`config.mk`:
```
export PLATFORM = ihp-sg13g2
export DESIGN_NAME = hex_display_arbiter_flat
export DESIGN_NICKNAME = d
export VERILOG_FILES = /design/src/rtl/hex_display_arbiter_if.sv /design/src/rtl/hex_display_arbiter.sv /design/src/flat_wrapper.sv
export SDC_FILE = /design/constraint.sdc
export NUM_CORES = 1
export LEC_CHECK = 0
export BUFFER_PORTS_ARGS = -buffer_cell sg13g2_buf_4
export CAP_MARGIN = 20
export CORE_ASPECT_RATIO = 1.75
export CORE_MARGIN = 20
export CORE_UTILIZATION = 36
export DETAILED_ROUTE_END_ITERATION = 8
export SLEW_MARGIN = 10
export SYNTH_ARGS = -nofsm -noshare
export SYNTH_HDL_FRONTEND = slang
export SYNTH_SLANG_ARGS = --single-unit
```
`constraint.sdc`:
```
create_clock -name clk -period 1.4 [get_ports clk]
set_input_delay 0.35 -clock clk [delete_from_list [all_inputs] [get_ports clk]]
set_output_delay 0.35 -clock clk [all_outputs]
set_load 0.05 [all_outputs]
```
`src/rtl/hex_display_arbiter_if.sv`:
```
// hex_display_arbiter_if: request/value/display bundle between two requesters and the arbiter.
interface hex_display_arbiter_if;
  logic [1:0]  req;
  logic [15:0] value0;
  logic [15:0] value1;
  logic [1:0]  grant;
  logic [6:0]  hex0;
  logic [6:0]  hex1;
  logic [6:0]  hex2;
  logic [6:0]  hex3;
  logic        busy;
  modport master (output req, value0, value1, input grant, hex0, hex1, hex2, hex3, busy);
  modport slave  (input req, value0, value1, output grant, hex0, hex1, hex2, hex3, busy);
endinterface

```
`src/rtl/hex_display_arbiter.sv`:
```
// hex_display_arbiter: two-requester round-robin owner of a 4-digit hex display with minimum hold time.
// Optional leading-zero blanking via HEX_LEADING_ZERO_BLANK_EN.
module hex_display_arbiter #(
  parameter logic [23:0] TICK_DIV   = 24'd12_000_000,
  parameter int unsigned HOLD_TICKS = 4
) (
  input logic                  clk,
  input logic                  rst_n,
  hex_display_arbiter_if.slave bus
);
  typedef enum logic [1:0] {IDLE, SHOW, LINGER} state_t;
  localparam logic [7:0] HOLD = 8'(HOLD_TICKS);
  state_t      state_q, state_d;
  logic [23:0] tick_q, tick_d;
  logic [7:0]  hold_q, hold_d;
  logic [1:0]  grant_q, grant_d;
  logic        ptr_q, ptr_d;
  logic [15:0] disp_q, disp_d;
  logic        tick, expired, own, other, pick;
  logic [2:0]  blank;
  assign tick    = tick_q == TICK_DIV - 24'd1;
  assign tick_d  = tick ? '0 : tick_q + 24'd1;
  assign expired = hold_q == HOLD;
  assign own     = grant_q[1];
  assign other   = ~own;
  assign pick    = (&bus.req) ? ptr_q : bus.req[1];
  always_comb begin
    state_d = state_q;
    grant_d = grant_q;
    ptr_d   = ptr_q;
    disp_d  = disp_q;
    hold_d  = (tick && hold_q != HOLD) ? hold_q + 8'd1 : hold_q;
    if (state_q == IDLE) begin
      hold_d = '0;
      if (|bus.req) begin
        state_d = SHOW;
        grant_d = pick ? 2'b10 : 2'b01;
        ptr_d   = ~pick;
        disp_d  = pick ? bus.value1 : bus.value0;
      end
    end else if (expired) begin
      // expiry wins over a coincident tick: hold restarts from zero
      hold_d = '0;
      if (bus.req[other]) begin
        state_d = SHOW;
        grant_d = ~grant_q;
        ptr_d   = own;
        disp_d  = other ? bus.value1 : bus.value0;
      end else if (bus.req[own]) begin
        state_d = SHOW;
        disp_d  = own ? bus.value1 : bus.value0;
      end else begin
        state_d = IDLE;
        grant_d = '0;
      end
    end else if (state_q == SHOW) begin
      disp_d  = own ? bus.value1 : bus.value0;
      state_d = bus.req[own] ? SHOW : LINGER;
    end
  end
  always_ff @(posedge clk or negedge rst_n) begin
    if (!rst_n) begin
      state_q <= IDLE;
      tick_q  <= '0;
      hold_q  <= '0;
      grant_q <= '0;
      ptr_q   <= 1'b0;
      disp_q  <= '0;
    end else begin
      state_q <= state_d;
      tick_q  <= tick_d;
      hold_q  <= hold_d;
      grant_q <= grant_d;
      ptr_q   <= ptr_d;
      disp_q  <= disp_d;
    end
  end
  function automatic logic [6:0] seg(input logic [3:0] d);
    case (d)
      4'h0: seg = 7'b1000000;
      4'h1: seg = 7'b1111001;
      4'h2: seg = 7'b0100100;
      4'h3: seg = 7'b0110000;
      4'h4: seg = 7'b0011001;
      4'h5: seg = 7'b0010010;
      4'h6: seg = 7'b0000010;
      4'h7: seg = 7'b1111000;
      4'h8: seg = 7'b0000000;
      4'h9: seg = 7'b0010000;
      4'hA: seg = 7'b0001000;
      4'hB: seg = 7'b0000011;
      4'hC: seg = 7'b1000110;
      4'hD: seg = 7'b0100001;
      4'hE: seg = 7'b0000110;
      default: seg = 7'b0001110;
    endcase
  endfunction
`ifdef HEX_LEADING_ZERO_BLANK_EN
  assign blank = {disp_q[15:12] == 4'h0, disp_q[15:8] == 8'h00, disp_q[15:4] == 12'h000};
`else
  assign blank = '0;
`endif
  assign bus.hex3  = (state_q == IDLE || blank[2]) ? 7'h7F : seg(disp_q[15:12]);
  assign bus.hex2  = (state_q == IDLE || blank[1]) ? 7'h7F : seg(disp_q[11:8]);
  assign bus.hex1  = (state_q == IDLE || blank[0]) ? 7'h7F : seg(disp_q[7:4]);
  assign bus.hex0  = (state_q == IDLE) ? 7'h7F : seg(disp_q[3:0]);
  assign bus.grant = grant_q;
  assign bus.busy  = state_q != IDLE;
endmodule

```
`src/flat_wrapper.sv`:
```
// flat-port wrapper written by rule: the top's interface ports become plain ports
module hex_display_arbiter_flat 
#(
  parameter logic [23:0] TICK_DIV   = 24'd12_000_000,
  parameter int unsigned HOLD_TICKS = 4
)
  (clk, rst_n, bus_req, bus_value0, bus_value1, bus_grant, bus_hex0, bus_hex1, bus_hex2, bus_hex3, bus_busy);
  hex_display_arbiter_if bus_i ();
  input logic clk;
  input logic rst_n;
  input wire logic [$bits(bus_i.req)-1:0] bus_req;
  input wire logic [$bits(bus_i.value0)-1:0] bus_value0;
  input wire logic [$bits(bus_i.value1)-1:0] bus_value1;
  output wire logic [$bits(bus_i.grant)-1:0] bus_grant;
  output wire logic [$bits(bus_i.hex0)-1:0] bus_hex0;
  output wire logic [$bits(bus_i.hex1)-1:0] bus_hex1;
  output wire logic [$bits(bus_i.hex2)-1:0] bus_hex2;
  output wire logic [$bits(bus_i.hex3)-1:0] bus_hex3;
  output wire logic [$bits(bus_i.busy)-1:0] bus_busy;
  assign bus_i.req = bus_req;
  assign bus_i.value0 = bus_value0;
  assign bus_i.value1 = bus_value1;
  assign bus_grant = bus_i.grant;
  assign bus_hex0 = bus_i.hex0;
  assign bus_hex1 = bus_i.hex1;
  assign bus_hex2 = bus_i.hex2;
  assign bus_hex3 = bus_i.hex3;
  assign bus_busy = bus_i.busy;
  hex_display_arbiter #(.TICK_DIV(TICK_DIV), .HOLD_TICKS(HOLD_TICKS)) u_core (.clk(clk), .rst_n(rst_n), .bus(bus_i));
endmodule
```
==> out/results.txt, run 1 <==
Core box area = 19200 µm²
Max-Cap Viols = 0
Largest net degree at the start of global routing = 9
Hold Crit Class = reg2reg
Worst-Margin Slew = 0.283 ns
Area Growth Syn to Fin = 24.8%
Syn Nets = 542
Startpoint types = register
Initial core utilization = 0.370
Slew headroom = 0.887
Final min period = 1.33 ns
Post-route ant nets = 0
Leak Pwr = 0.688 µW
#FFs+latches synth = 53
TritonCTS clock tree = built
Metal4 wire len = 572 µm
Maximum clock path buffer count = 2
Layout Nets = 673
Vias/cell = 6.27
Mapped cell area = 7080 µm²
Seq/Total Area, Yosys = 0.367
CTS root buf = buf_8
Vias in the first global route = 3911
WL per Instance = 24.6 µm
Fmax = 750 MHz
Cells after DPL = 609
ANT cells = 0
Drt first-iter violations = 242
Metal3 WL = 6.24 mm
Finished Layout Cells = 638
Gp weighted congestion = 0.559
Most common cell after layout, fill and taps aside = buf_1
Avg Synthesized Cell Area = 14.0 µm²
HPWL Detailed = 12.6 mm
Area of the die = 32900 µm²
Post-Syn Instances = 506
Die Height = 226 µm
Standard-cell rows = 48
CTS H-Tree Depth = 3
Yosys warning count = 1
Final setup violation count = 0
Final Cycle Share = 0.953
Routed WL = 15.7 mm
Critical path arrival = 0.98 ns
1st-pass router iterations = 4
Chip Width = 146 µm
Most frequent cells in the layout = 72 x buf_1, 69 x buf_4, 64 x a21oi_1, 43 x o21ai_1, 39 x dfrbpq_1
Clock Skews = 0.00444 ns
Port Buffer Count = 66
Share of cells above drive strength 1 = 0.238
Initial antenna violation count = 0
Pre-CTS WS = 0.0338 ns
Synth cell types = 32
CP cell instances = buf_2 > and2_1 > o21ai_1 > nand3_1 > buf_8
Worst IR Drop VDD = 4.42 mV
Vias post-DR = 4002
Slew Viols, Final = 0
N_taps = 0
Worst-skew pair later-pin latency = 0.18 ns
Wl on Metal2 = 8.88 mm
Top Ports = 67
CP Max Fanout = 6
Grt total ovfl = 0
WHS = 0.291 ns
Setup CP Type = reg2out
Clk sinks = 53
Pins over their fanout limit = 0
Worst EP required = 1.05 ns
GRT Overall Usage = 0.0645
CP peak stage delay = 0.21 ns
CP delay by family, top = simple AND/OR/NAND/NOR gates
PnR worst setup slack = 0.0664 ns
CP endpoint kind = primary output
Drt drc = 0
Outcome = completed
TNS Setup = 0 ns
First-pass GRT wire length = 24.6 mm
Num CTS Buffers = 9
P per Cell Area = 340 nW/µm²
CP Buf/Inv Count = 2
Clk slew on worst S/H paths = 0.03 ns
Fin. Hold Viols = 0
Critical Path Slowest Stage Cell = dfrbpq_2
-- metrics by stage --
stage               total power, µW  instance area (µm²)  utilization
floorplan                      2080                 7110            -
finish                         3010                 8840        0.461
detailed placement             2170                 8280        0.432
CTS                            3020                 8580        0.448
global placement               2170                 8280        0.432
global route                   3090                 8840        0.461
-- worst reg2reg max path: stages, from the launching register on --
cell and delay [ns]:
dfrbpq_1 0.17, or4_1 0.23, or4_1 0.21, buf_1 0.13
nand2_1 0.08, buf_2 0.12, a221oi_1 0.09, nor3_1 0.15
-- logic make-up after synthesis --
logic type / Yosys count / synth area share
AOI/OAI and AO/OA: 149 / 0.217
xor gates and xnor gates: 28 / 0.0574
buffers and inverters: 71 / 0.0771
DFF: 53 / 0.367
muxes: 3 / 0.00768
and+or+nand+nor: 202 / 0.275
-- layout make-up --
type	count	area (µm²)
Clock buffer	9	212
Timing Repair Buffer	174	1900
Sequential cell	53	2620
Multi-Input combinational cell	382	4000
Clock inverter	3	16.3
Inverter	17	96.2
Fill cell	1215	10300
-- routing by layer --
layer   vias to the layer above  share of wire  track usage
Metal5                        -              0            0
Metal4                        0          0.036            0
Metal3                      115           0.40       0.0914
Metal2                     1788           0.57        0.177
Metal1                     2099              -            -
-- state kept, by name, summed over array words and instances (netlist names) --
register	count
u_core.tick_q	24
u_core.bus.grant	2
u_core.disp_q	16
u_core.hold_q	8
u_core.state_q	2
u_core.ptr_q	1
-- synthesized netlist by cell type --
master,n,share of area
nand2_2,1,0.0015
inv_1,16,0.012
nor2b_1,11,0.014
xor2_1,11,0.023
inv_2,1,0.0010
o21ai_1,43,0.055
nand4_1,11,0.017
a22oi_1,2,0.0031
or4_1,5,0.010
a221oi_1,18,0.037
nand2b_1,10,0.013
and3_2,3,0.0054
or3_1,2,0.0036
buf_4,5,0.010
a21oi_2,1,0.0020
or2_1,3,0.0038
nor2_1,39,0.040
a21oi_1,64,0.082
buf_1,36,0.037
nor3_1,24,0.031
nand2b_2,1,0.0020
and2_1,14,0.018
xnor2_1,17,0.035
nand2_1,29,0.030
nand3b_1,4,0.0072
nor4_2,4,0.012
nand3_1,23,0.029
a21o_1,21,0.038
and4_1,18,0.037
dfrbpq_1,53,0.37
mux2_1,3,0.0077
buf_2,13,0.017
-- final timing paths --
| path | from | end | slack (ns) | cells after the start |
|---|---|---|---|---|
| max | u_core.disp_q[12] | bus_hex3[1] | 0.07 | 5 |
| min | u_core.tick_q[7] | u_core.tick_q[7] | 0.29 | 1 |
| max reg2reg | u_core.hold_q[1] | u_core.disp_q[11] | 0.08 | 7 |
| min reg2reg | u_core.tick_q[7] | u_core.tick_q[7] | 0.29 | 1 |
| max in group asynchronous | rst_n | u_core.tick_q[13] | 0.62 | 3 |
| min in group asynchronous | rst_n | u_core.hold_q[7] | 0.38 | 1 |
-- timing repair --
action | in CTS | in global routing
resized for setup | 9 | 55
endpoints found under the setup margin | 23 | 45
hold buffers | 0 | 0
setup buffers | 6 | 11
pin swaps | 0 | 6
-- report_power, final --
part	internal, µW	total, µW	switching [µW]
clock	480	848	368
combinational	64.0	120	55.8
sequential	2040	2040	2.51
Note: power is estimated with default switching activity, not from simulation.
==> inputs of run 2 (changes only) <==
--- a/config.mk
+++ b/config.mk
@@ -11,6 +11,7 @@
 export CORE_MARGIN = 20
 export CORE_UTILIZATION = 36
 export DETAILED_ROUTE_END_ITERATION = 8
+export SETUP_SLACK_MARGIN = 0.3
 export SLEW_MARGIN = 10
 export SYNTH_ARGS = -nofsm -noshare
 export SYNTH_HDL_FRONTEND = slang
==> out/results.txt, run 2 (same netlist as run 1, synthesis figures left out) <==
ANT cells = 0 (unchanged)
Largest Register = u_core.tick_q
Hold Path Cell Cnt = 1 (unchanged)
Initial core utilization = 0.370 (unchanged)
Final min period = 1.34 ns (+0.00755 ns)
Setup slack, reg-to-reg = 0.07 ns (about the same)
CP cell instances = nand2b_2 > nor3_1 > nor2_1 > o21ai_1 > buf_4
WHS = 0.292 ns (+0.000449 ns)
Worst R2R Path Depth = 6 (-1)
Worst R2R Start = u_core.hold_q[0]
First-pass GRT wire length = 27.6 mm (+12%)
CP Max Fanout = 6 (unchanged)
Vias post-DR = 4562 (+14%)
Share of cells above drive strength 1 = 0.418 (+0.180)
Worst-Margin Slew = 0.238 ns (-0.0448 ns)
Reg2reg end = u_core.disp_q[13]
TritonCTS clock tree = built
Sw Pwr = 436 µW (+2.4%)
Most common cell after layout, fill and taps aside = buf_1
Outcome = completed
CTS H-Tree Depth = 3 (unchanged)
Worst EP required = 1.05 ns (about the same)
CTS root buf = buf_8
Register Area = 2660 µm² (+1.4%)
Area Growth Syn to Fin = 55.7%
Worst IR Drop VDD = 5.11 mV (+16%)
Fillcell total = 1010 (-17%)
GRT Overall Usage = 0.0716 (+0.00707)
Vias/cell = 6.26 (-0.24%)
Clock Skews = 0.00390 ns (-0.000541 ns)
WL per Instance = 25.1 µm (+1.9%)
Fin. Hold Viols = 0 (unchanged)
Internal power = 2630 µW (+1.9%)
N_taps = 0 (unchanged)
1st-pass router iterations = 5 (+1)
Clock power frac = 0.286 (+0.004)
Port Buffer Count = 66 (unchanged)
Startpoint types = register
Layout Nets = 761 (+13%)
Final setup violation count = 0 (unchanged)
Hold Startpoint = u_core.tick_q[2]
Drt drc = 0 (unchanged)
CP Buf/Inv Count = 1 (-1)
Setup CP Type = reg2out
CP peak stage delay = 0.22 ns (about the same)
Slew Viols, Final = 0 (unchanged)
Area of the multi-input gates = 4290 µm² (+7.4%)
Die Height = 226 µm (unchanged)
Pins over their fanout limit = 0 (unchanged)
Critical path arrival = 0.99 ns (about the same)
Clk sinks = 53 (unchanged)
Num CTS Buffers = 9 (unchanged)
Maximum clock path buffer count = 2 (unchanged)
Unrepaired setup endpoints after global routing = true
Max-Cap Viols = 0 (unchanged)
Drt first-iter violations = 287 (+19%)
Hold Crit Class = reg2reg
Top flop regs = u_core.tick_q x24, u_core.disp_q x16, u_core.hold_q x8
CP delay by family, top = simple AND/OR/NAND/NOR gates
HPWL Detailed = 12.8 mm (+1.2%)
Sw Ratio = 0.142 (+0.000619)
P per Cell Area = 278 nW/µm² (-18%)
Largest register FFs = 24 (unchanged)
Worst path depth = 5 (unchanged)
Post-route ant nets = 0 (unchanged)
Initial antenna violation count = 0 (unchanged)
Gp weighted congestion = 0.552 (-1.4%)
Tot Pwr = 3060 µW (+1.9%)
Fmax = 746 MHz (-0.56%)
TNS Setup = 0 ns (unchanged)
CP endpoint kind = primary output
Worst-skew pair later-pin latency = 0.17 ns (about the same)
Largest net degree at the start of global routing = 9 (unchanged)
Grt total ovfl = 0 (unchanged)
Critical Path Slowest Stage Cell = dfrbpq_2
Top Ports = 67 (unchanged)
Sequential Power Share = 0.666 (-0.012)
Routed WL = 18.3 mm (+16%)
Core box area = 19200 µm² (unchanged)
Standard-cell rows = 48 (unchanged)
Chip Width = 146 µm (unchanged)
Combinational Power Share = 0.048 (+0.008)
Clk slew on worst S/H paths = 0.03 ns (about the same)
Leak Pwr = 0.617 µW (-10%)
Slew headroom = 0.905 (+0.0179)
Min-Delay Endpoint = u_core.tick_q[2]
Area of the die = 32900 µm² (unchanged)
Most frequent cells in the layout = 94 x buf_1, 61 x buf_8, 54 x buf_4, 53 x buf_2, 43 x o21ai_1
Final Cycle Share = 0.958 (+0.00539)
Vias in the first global route = 4204 (+7.5%)
==> run 2: changes by cell type in the layout (fill, tap and decap cells not counted), moves of 12 or more <==
cell and change:
dfrbpq_2 +20, buf_2 +25, buf_1 +22, buf_16 +12, a21oi_2 +24, a21oi_1 -24
buf_4 -15, dfrbpq_1 -20, buf_8 +47
==> run 2: worst register-to-register path, stage by stage (launching register included) <==
cell      delay (ns)
dfrbpq_1        0.17
or4_1           0.23
or4_1           0.27
nand3_1         0.15
buf_2           0.16
and4_1          0.18
nor3_2          0.04
==> run 2: through the flow <==
stage	area (µm²)	setup WS, ns	util	std cells
floorplan	7520	0.148	-	506
global placement	8410	0.0627	0.439	604
detailed placement	8420	-0.0205	0.440	606
CTS	10200	0.0441	0.531	694
global route	11000	-0.0233	0.575	729
finish	11000	0.0588	0.575	729
==> run 2: what timing repair did <==
action	4_1_cts	5_1_grt
hold endpoints to repair	0	0
setup endpoints to repair	71	72
hold buffers	0	0
pin swaps	50	75
setup buffers	73	35
cloned	0	0
resized for setup	160	94
==> run 2: layout make-up <==
type,count,area share
clock buffers,12,0.0212
repair buffers,262,0.335
flip-flops and latches,53,0.241
multi-input cells,382,0.390
inverters,17,0.0115
clock inverters,3,0.00148
==> run 2: per-layer routing <==
metal,wire length [µm],global-route usage,vias to the layer above
Metal3,6420,0.0902,198
Metal4,1120,0.00264,0
Metal5,0,0,-
Metal2,10700,0.209,2089
Metal1,-,-,2275
==> run 2: power by group through the flow <==
stage               sequential, µW  combinational (µW)  clock, µW
CTS                           2040                 138        892
global route                  2040                 156        949
floorplan                     2060                26.0          0
detailed placement            2060                 126          0
global placement              2060                 123          0
finish                        2040                 147        875
==> run 2: worst max-delay path by stage <==
stage	start	end	slack (ns)
floorplan	u_core.state_q[1]	bus_hex3[2]	0.15
CTS	u_core.disp_q[10]	bus_hex2[0]	0.04
global placement	u_core.hold_q[1]	u_core.disp_q[11]	0.06
finish	u_core.disp_q[11]	bus_hex2[6]	0.06
detailed placement	u_core.hold_q[1]	u_core.disp_q[11]	-0.02
global route	u_core.disp_q[4]	bus_hex1[0]	-0.02
==> inputs of run 3 (changes only) <==
==> constraint.sdc (replaced) <==
create_clock -name clk -period 1.5 [get_ports clk]
set_input_delay 0.375 -clock clk [delete_from_list [all_inputs] [get_ports clk]]
set_output_delay 0.375 -clock clk [all_outputs]
set_load 0.05 [all_outputs]
==> out/results.txt, run 3 (same netlist as run 1, synthesis figures left out) <==
CP endpoint kind = primary output
CP Max Fanout = 7 (+1)
Num CTS Buffers = 9 (unchanged)
Vias in the first global route = 4109 (-2.3%)
Sw Ratio = 0.142 (-0.000683)
Pins over their fanout limit = 0 (unchanged)
PnR worst setup slack = 0.113 ns (+0.0537 ns)
Final Cycle Share = 0.925
Clk slew on worst S/H paths = 0.03 ns (about the same)
Die Height = 226 µm (unchanged)
Critical Path Slowest Stage Cell = dfrbpq_2
Critical path arrival = 1.01 ns (+0.02 ns)
Metal3 WL = 6.18 mm (-3.8%)
CP Buf/Inv Count = 2 (+1)
Pre-CTS WS = 0.0823 ns (+0.103 ns)
Hold Crit Class = reg2reg
Leak Pwr = 0.640 µW (+3.8%)
Vias/cell = 6.23 (-0.49%)
CP cell instances = buf_1 > nor2b_2 > nand3b_1 > o21ai_1 > nand2_1 > nand3_1 > buf_8
WL per Instance = 24.4 µm (-2.7%)
Maximum clock path buffer count = 2 (unchanged)
Largest Register = u_core.tick_q
Vias post-DR = 4471 (-2.0%)
GRT Overall Usage = 0.0700 (-0.00163)
Clock Skews = 0.00418 ns (+0.000286 ns)
Slew Viols, Final = 0 (unchanged)
Startpoint types = register
Max-Cap Viols = 0 (unchanged)
Post-route ant nets = 0 (unchanged)
Initial core utilization = 0.370 (unchanged)
ANT cells = 0 (unchanged)
Initial antenna violation count = 0 (unchanged)
Final min period = 1.39 ns
Slew headroom = 0.891 (-0.0140)
First-pass GRT wire length = 26.8 mm (-2.6%)
1st-pass router iterations = 5 (unchanged)
Outcome = completed
Fmax = 721 MHz
Most common cell after layout, fill and taps aside = buf_1
Gp weighted congestion = 0.542 (-1.7%)
Core box area = 19200 µm² (unchanged)
Finished Layout Cells = 718 (-1.5%)
Most frequent cells in the layout = 112 x buf_1, 55 x buf_4, 48 x buf_8, 43 x a21oi_1, 43 x o21ai_1
P per Cell Area = 274 nW/µm² (-1.4%)
N_taps = 0 (unchanged)
Drt first-iter violations = 296 (+3.1%)
TritonCTS clock tree = built
Layout Nets = 749 (-1.6%)
Cells after DPL = 598 (-1.3%)
Share of cells above drive strength 1 = 0.358 (-0.0604)
Sequential Power Share = 0.670 (+0.004)
Internal power = 2440 µW (-7.1%)
Area Growth Syn to Fin = 46.6%
Largest register FFs = 24 (unchanged)
Worst-skew pair later-pin latency = 0.18 ns (about the same)
Fin. Hold Viols = 0 (unchanged)
CP delay by family, top = simple AND/OR/NAND/NOR gates
Final setup violation count = 0 (unchanged)
WHS = 0.284 ns (-0.00724 ns)
CTS root buf = buf_8
Clk sinks = 53 (unchanged)
Combinational Power Share = 0.041 (-0.007)
CP peak stage delay = 0.22 ns (about the same)
Grt total ovfl = 0 (unchanged)
Metal4 wire len = 912 µm (-18%)
Area of the die = 32900 µm² (unchanged)
Standard-cell rows = 48 (unchanged)
Port Buffer Count = 66 (unchanged)
Setup CP Type = reg2out
Worst EP required = 1.12 ns (+0.07 ns)
Hold buffer count at cts = 0 (unchanged)
CTS H-Tree Depth = 3 (unchanged)
HPWL Detailed = 12.3 mm (-3.9%)
Drt drc = 0 (unchanged)
Worst IR Drop VDD = 2.72 mV (-47%)
Unrepaired setup endpoints after global routing = true
Routed WL = 17.5 mm (-4.2%)
Top Ports = 67 (unchanged)
Top flop regs = u_core.tick_q x24, u_core.disp_q x16, u_core.hold_q x8
TNS Setup = 0 ns (unchanged)
Chip Width = 146 µm (unchanged)
Largest net degree at the start of global routing = 9 (unchanged)
Clock power frac = 0.290 (+0.004)
Wl on Metal2 = 10.4 mm (-3.0%)
Worst-Margin Slew = 0.273 ns (+0.0351 ns)
Sw Pwr = 403 µW (-7.6%)
==> run 3: worst paths after layout <==
| kind | start | end | slack, ns | depth (start not counted) |
|---|---|---|---|---|
| max | u_core.disp_q[4] | bus_hex1[0] | 0.11 | 7 |
| min | u_core.tick_q[3] | u_core.tick_q[3] | 0.28 | 1 |
| max reg2reg | u_core.hold_q[5] | u_core.disp_q[12] | 0.18 | 8 |
| min reg2reg | u_core.tick_q[3] | u_core.tick_q[3] | 0.28 | 1 |
| max in group asynchronous | rst_n | u_core.tick_q[9] | 0.69 | 3 |
| min in group asynchronous | rst_n | u_core.disp_q[8] | 0.42 | 1 |
==> run 3: layout make-up <==
class	count	area (µm²)
Fill cell	1062	8770
Multi-Input combinational cell	382	4190
Timing Repair Buffer	250	3160
Sequential cell	53	2660
Clock buffer	13	241
Inverter	17	125
Clock inverter	3	16.3
==> run 3: per-stage QoR <==
step | power (µW) | area (µm²) | utilization
final | 2850 | 10400 | 0.542
after global placement | 2030 | 8310 | 0.434
after CTS | 2860 | 9760 | 0.509
after detailed placement | 2030 | 8310 | 0.434
after global routing | 2930 | 10400 | 0.542
after floorplan | 1950 | 7420 | -
==> run 3: power groups by stage <==
stage	sequential, µW	clock [µW]	combinational (µW)
CTS	1900	844	114
detailed placement	1920	0	111
global route	1900	896	124
global placement	1920	0	109
finish	1910	824	115
floorplan	1920	0	24.3
==> run 3: per-layer routing <==
layer,track usage,share of wire
Metal2,0.206,0.59
Metal3,0.0879,0.35
Metal4,0.000973,0.052
Metal5,0,0
==> run 3: repair_timing <==
action | CTS | global route
resized for setup | 127 | 70
setup endpoints to repair | 66 | 67
endpoints found under the hold margin | 0 | 0
pin swaps | 70 | 56
setup buffers | 70 | 34
==> run 3: worst reg2reg max path, stage delays in order (launching register included) <==
cell,delay (ns)
dfrbpq_2,0.18
or4_1,0.22
or4_1,0.25
buf_8,0.12
buf_16,0.08
buf_8,0.07
a21o_1,0.12
a221oi_1,0.09
nor3_1,0.06
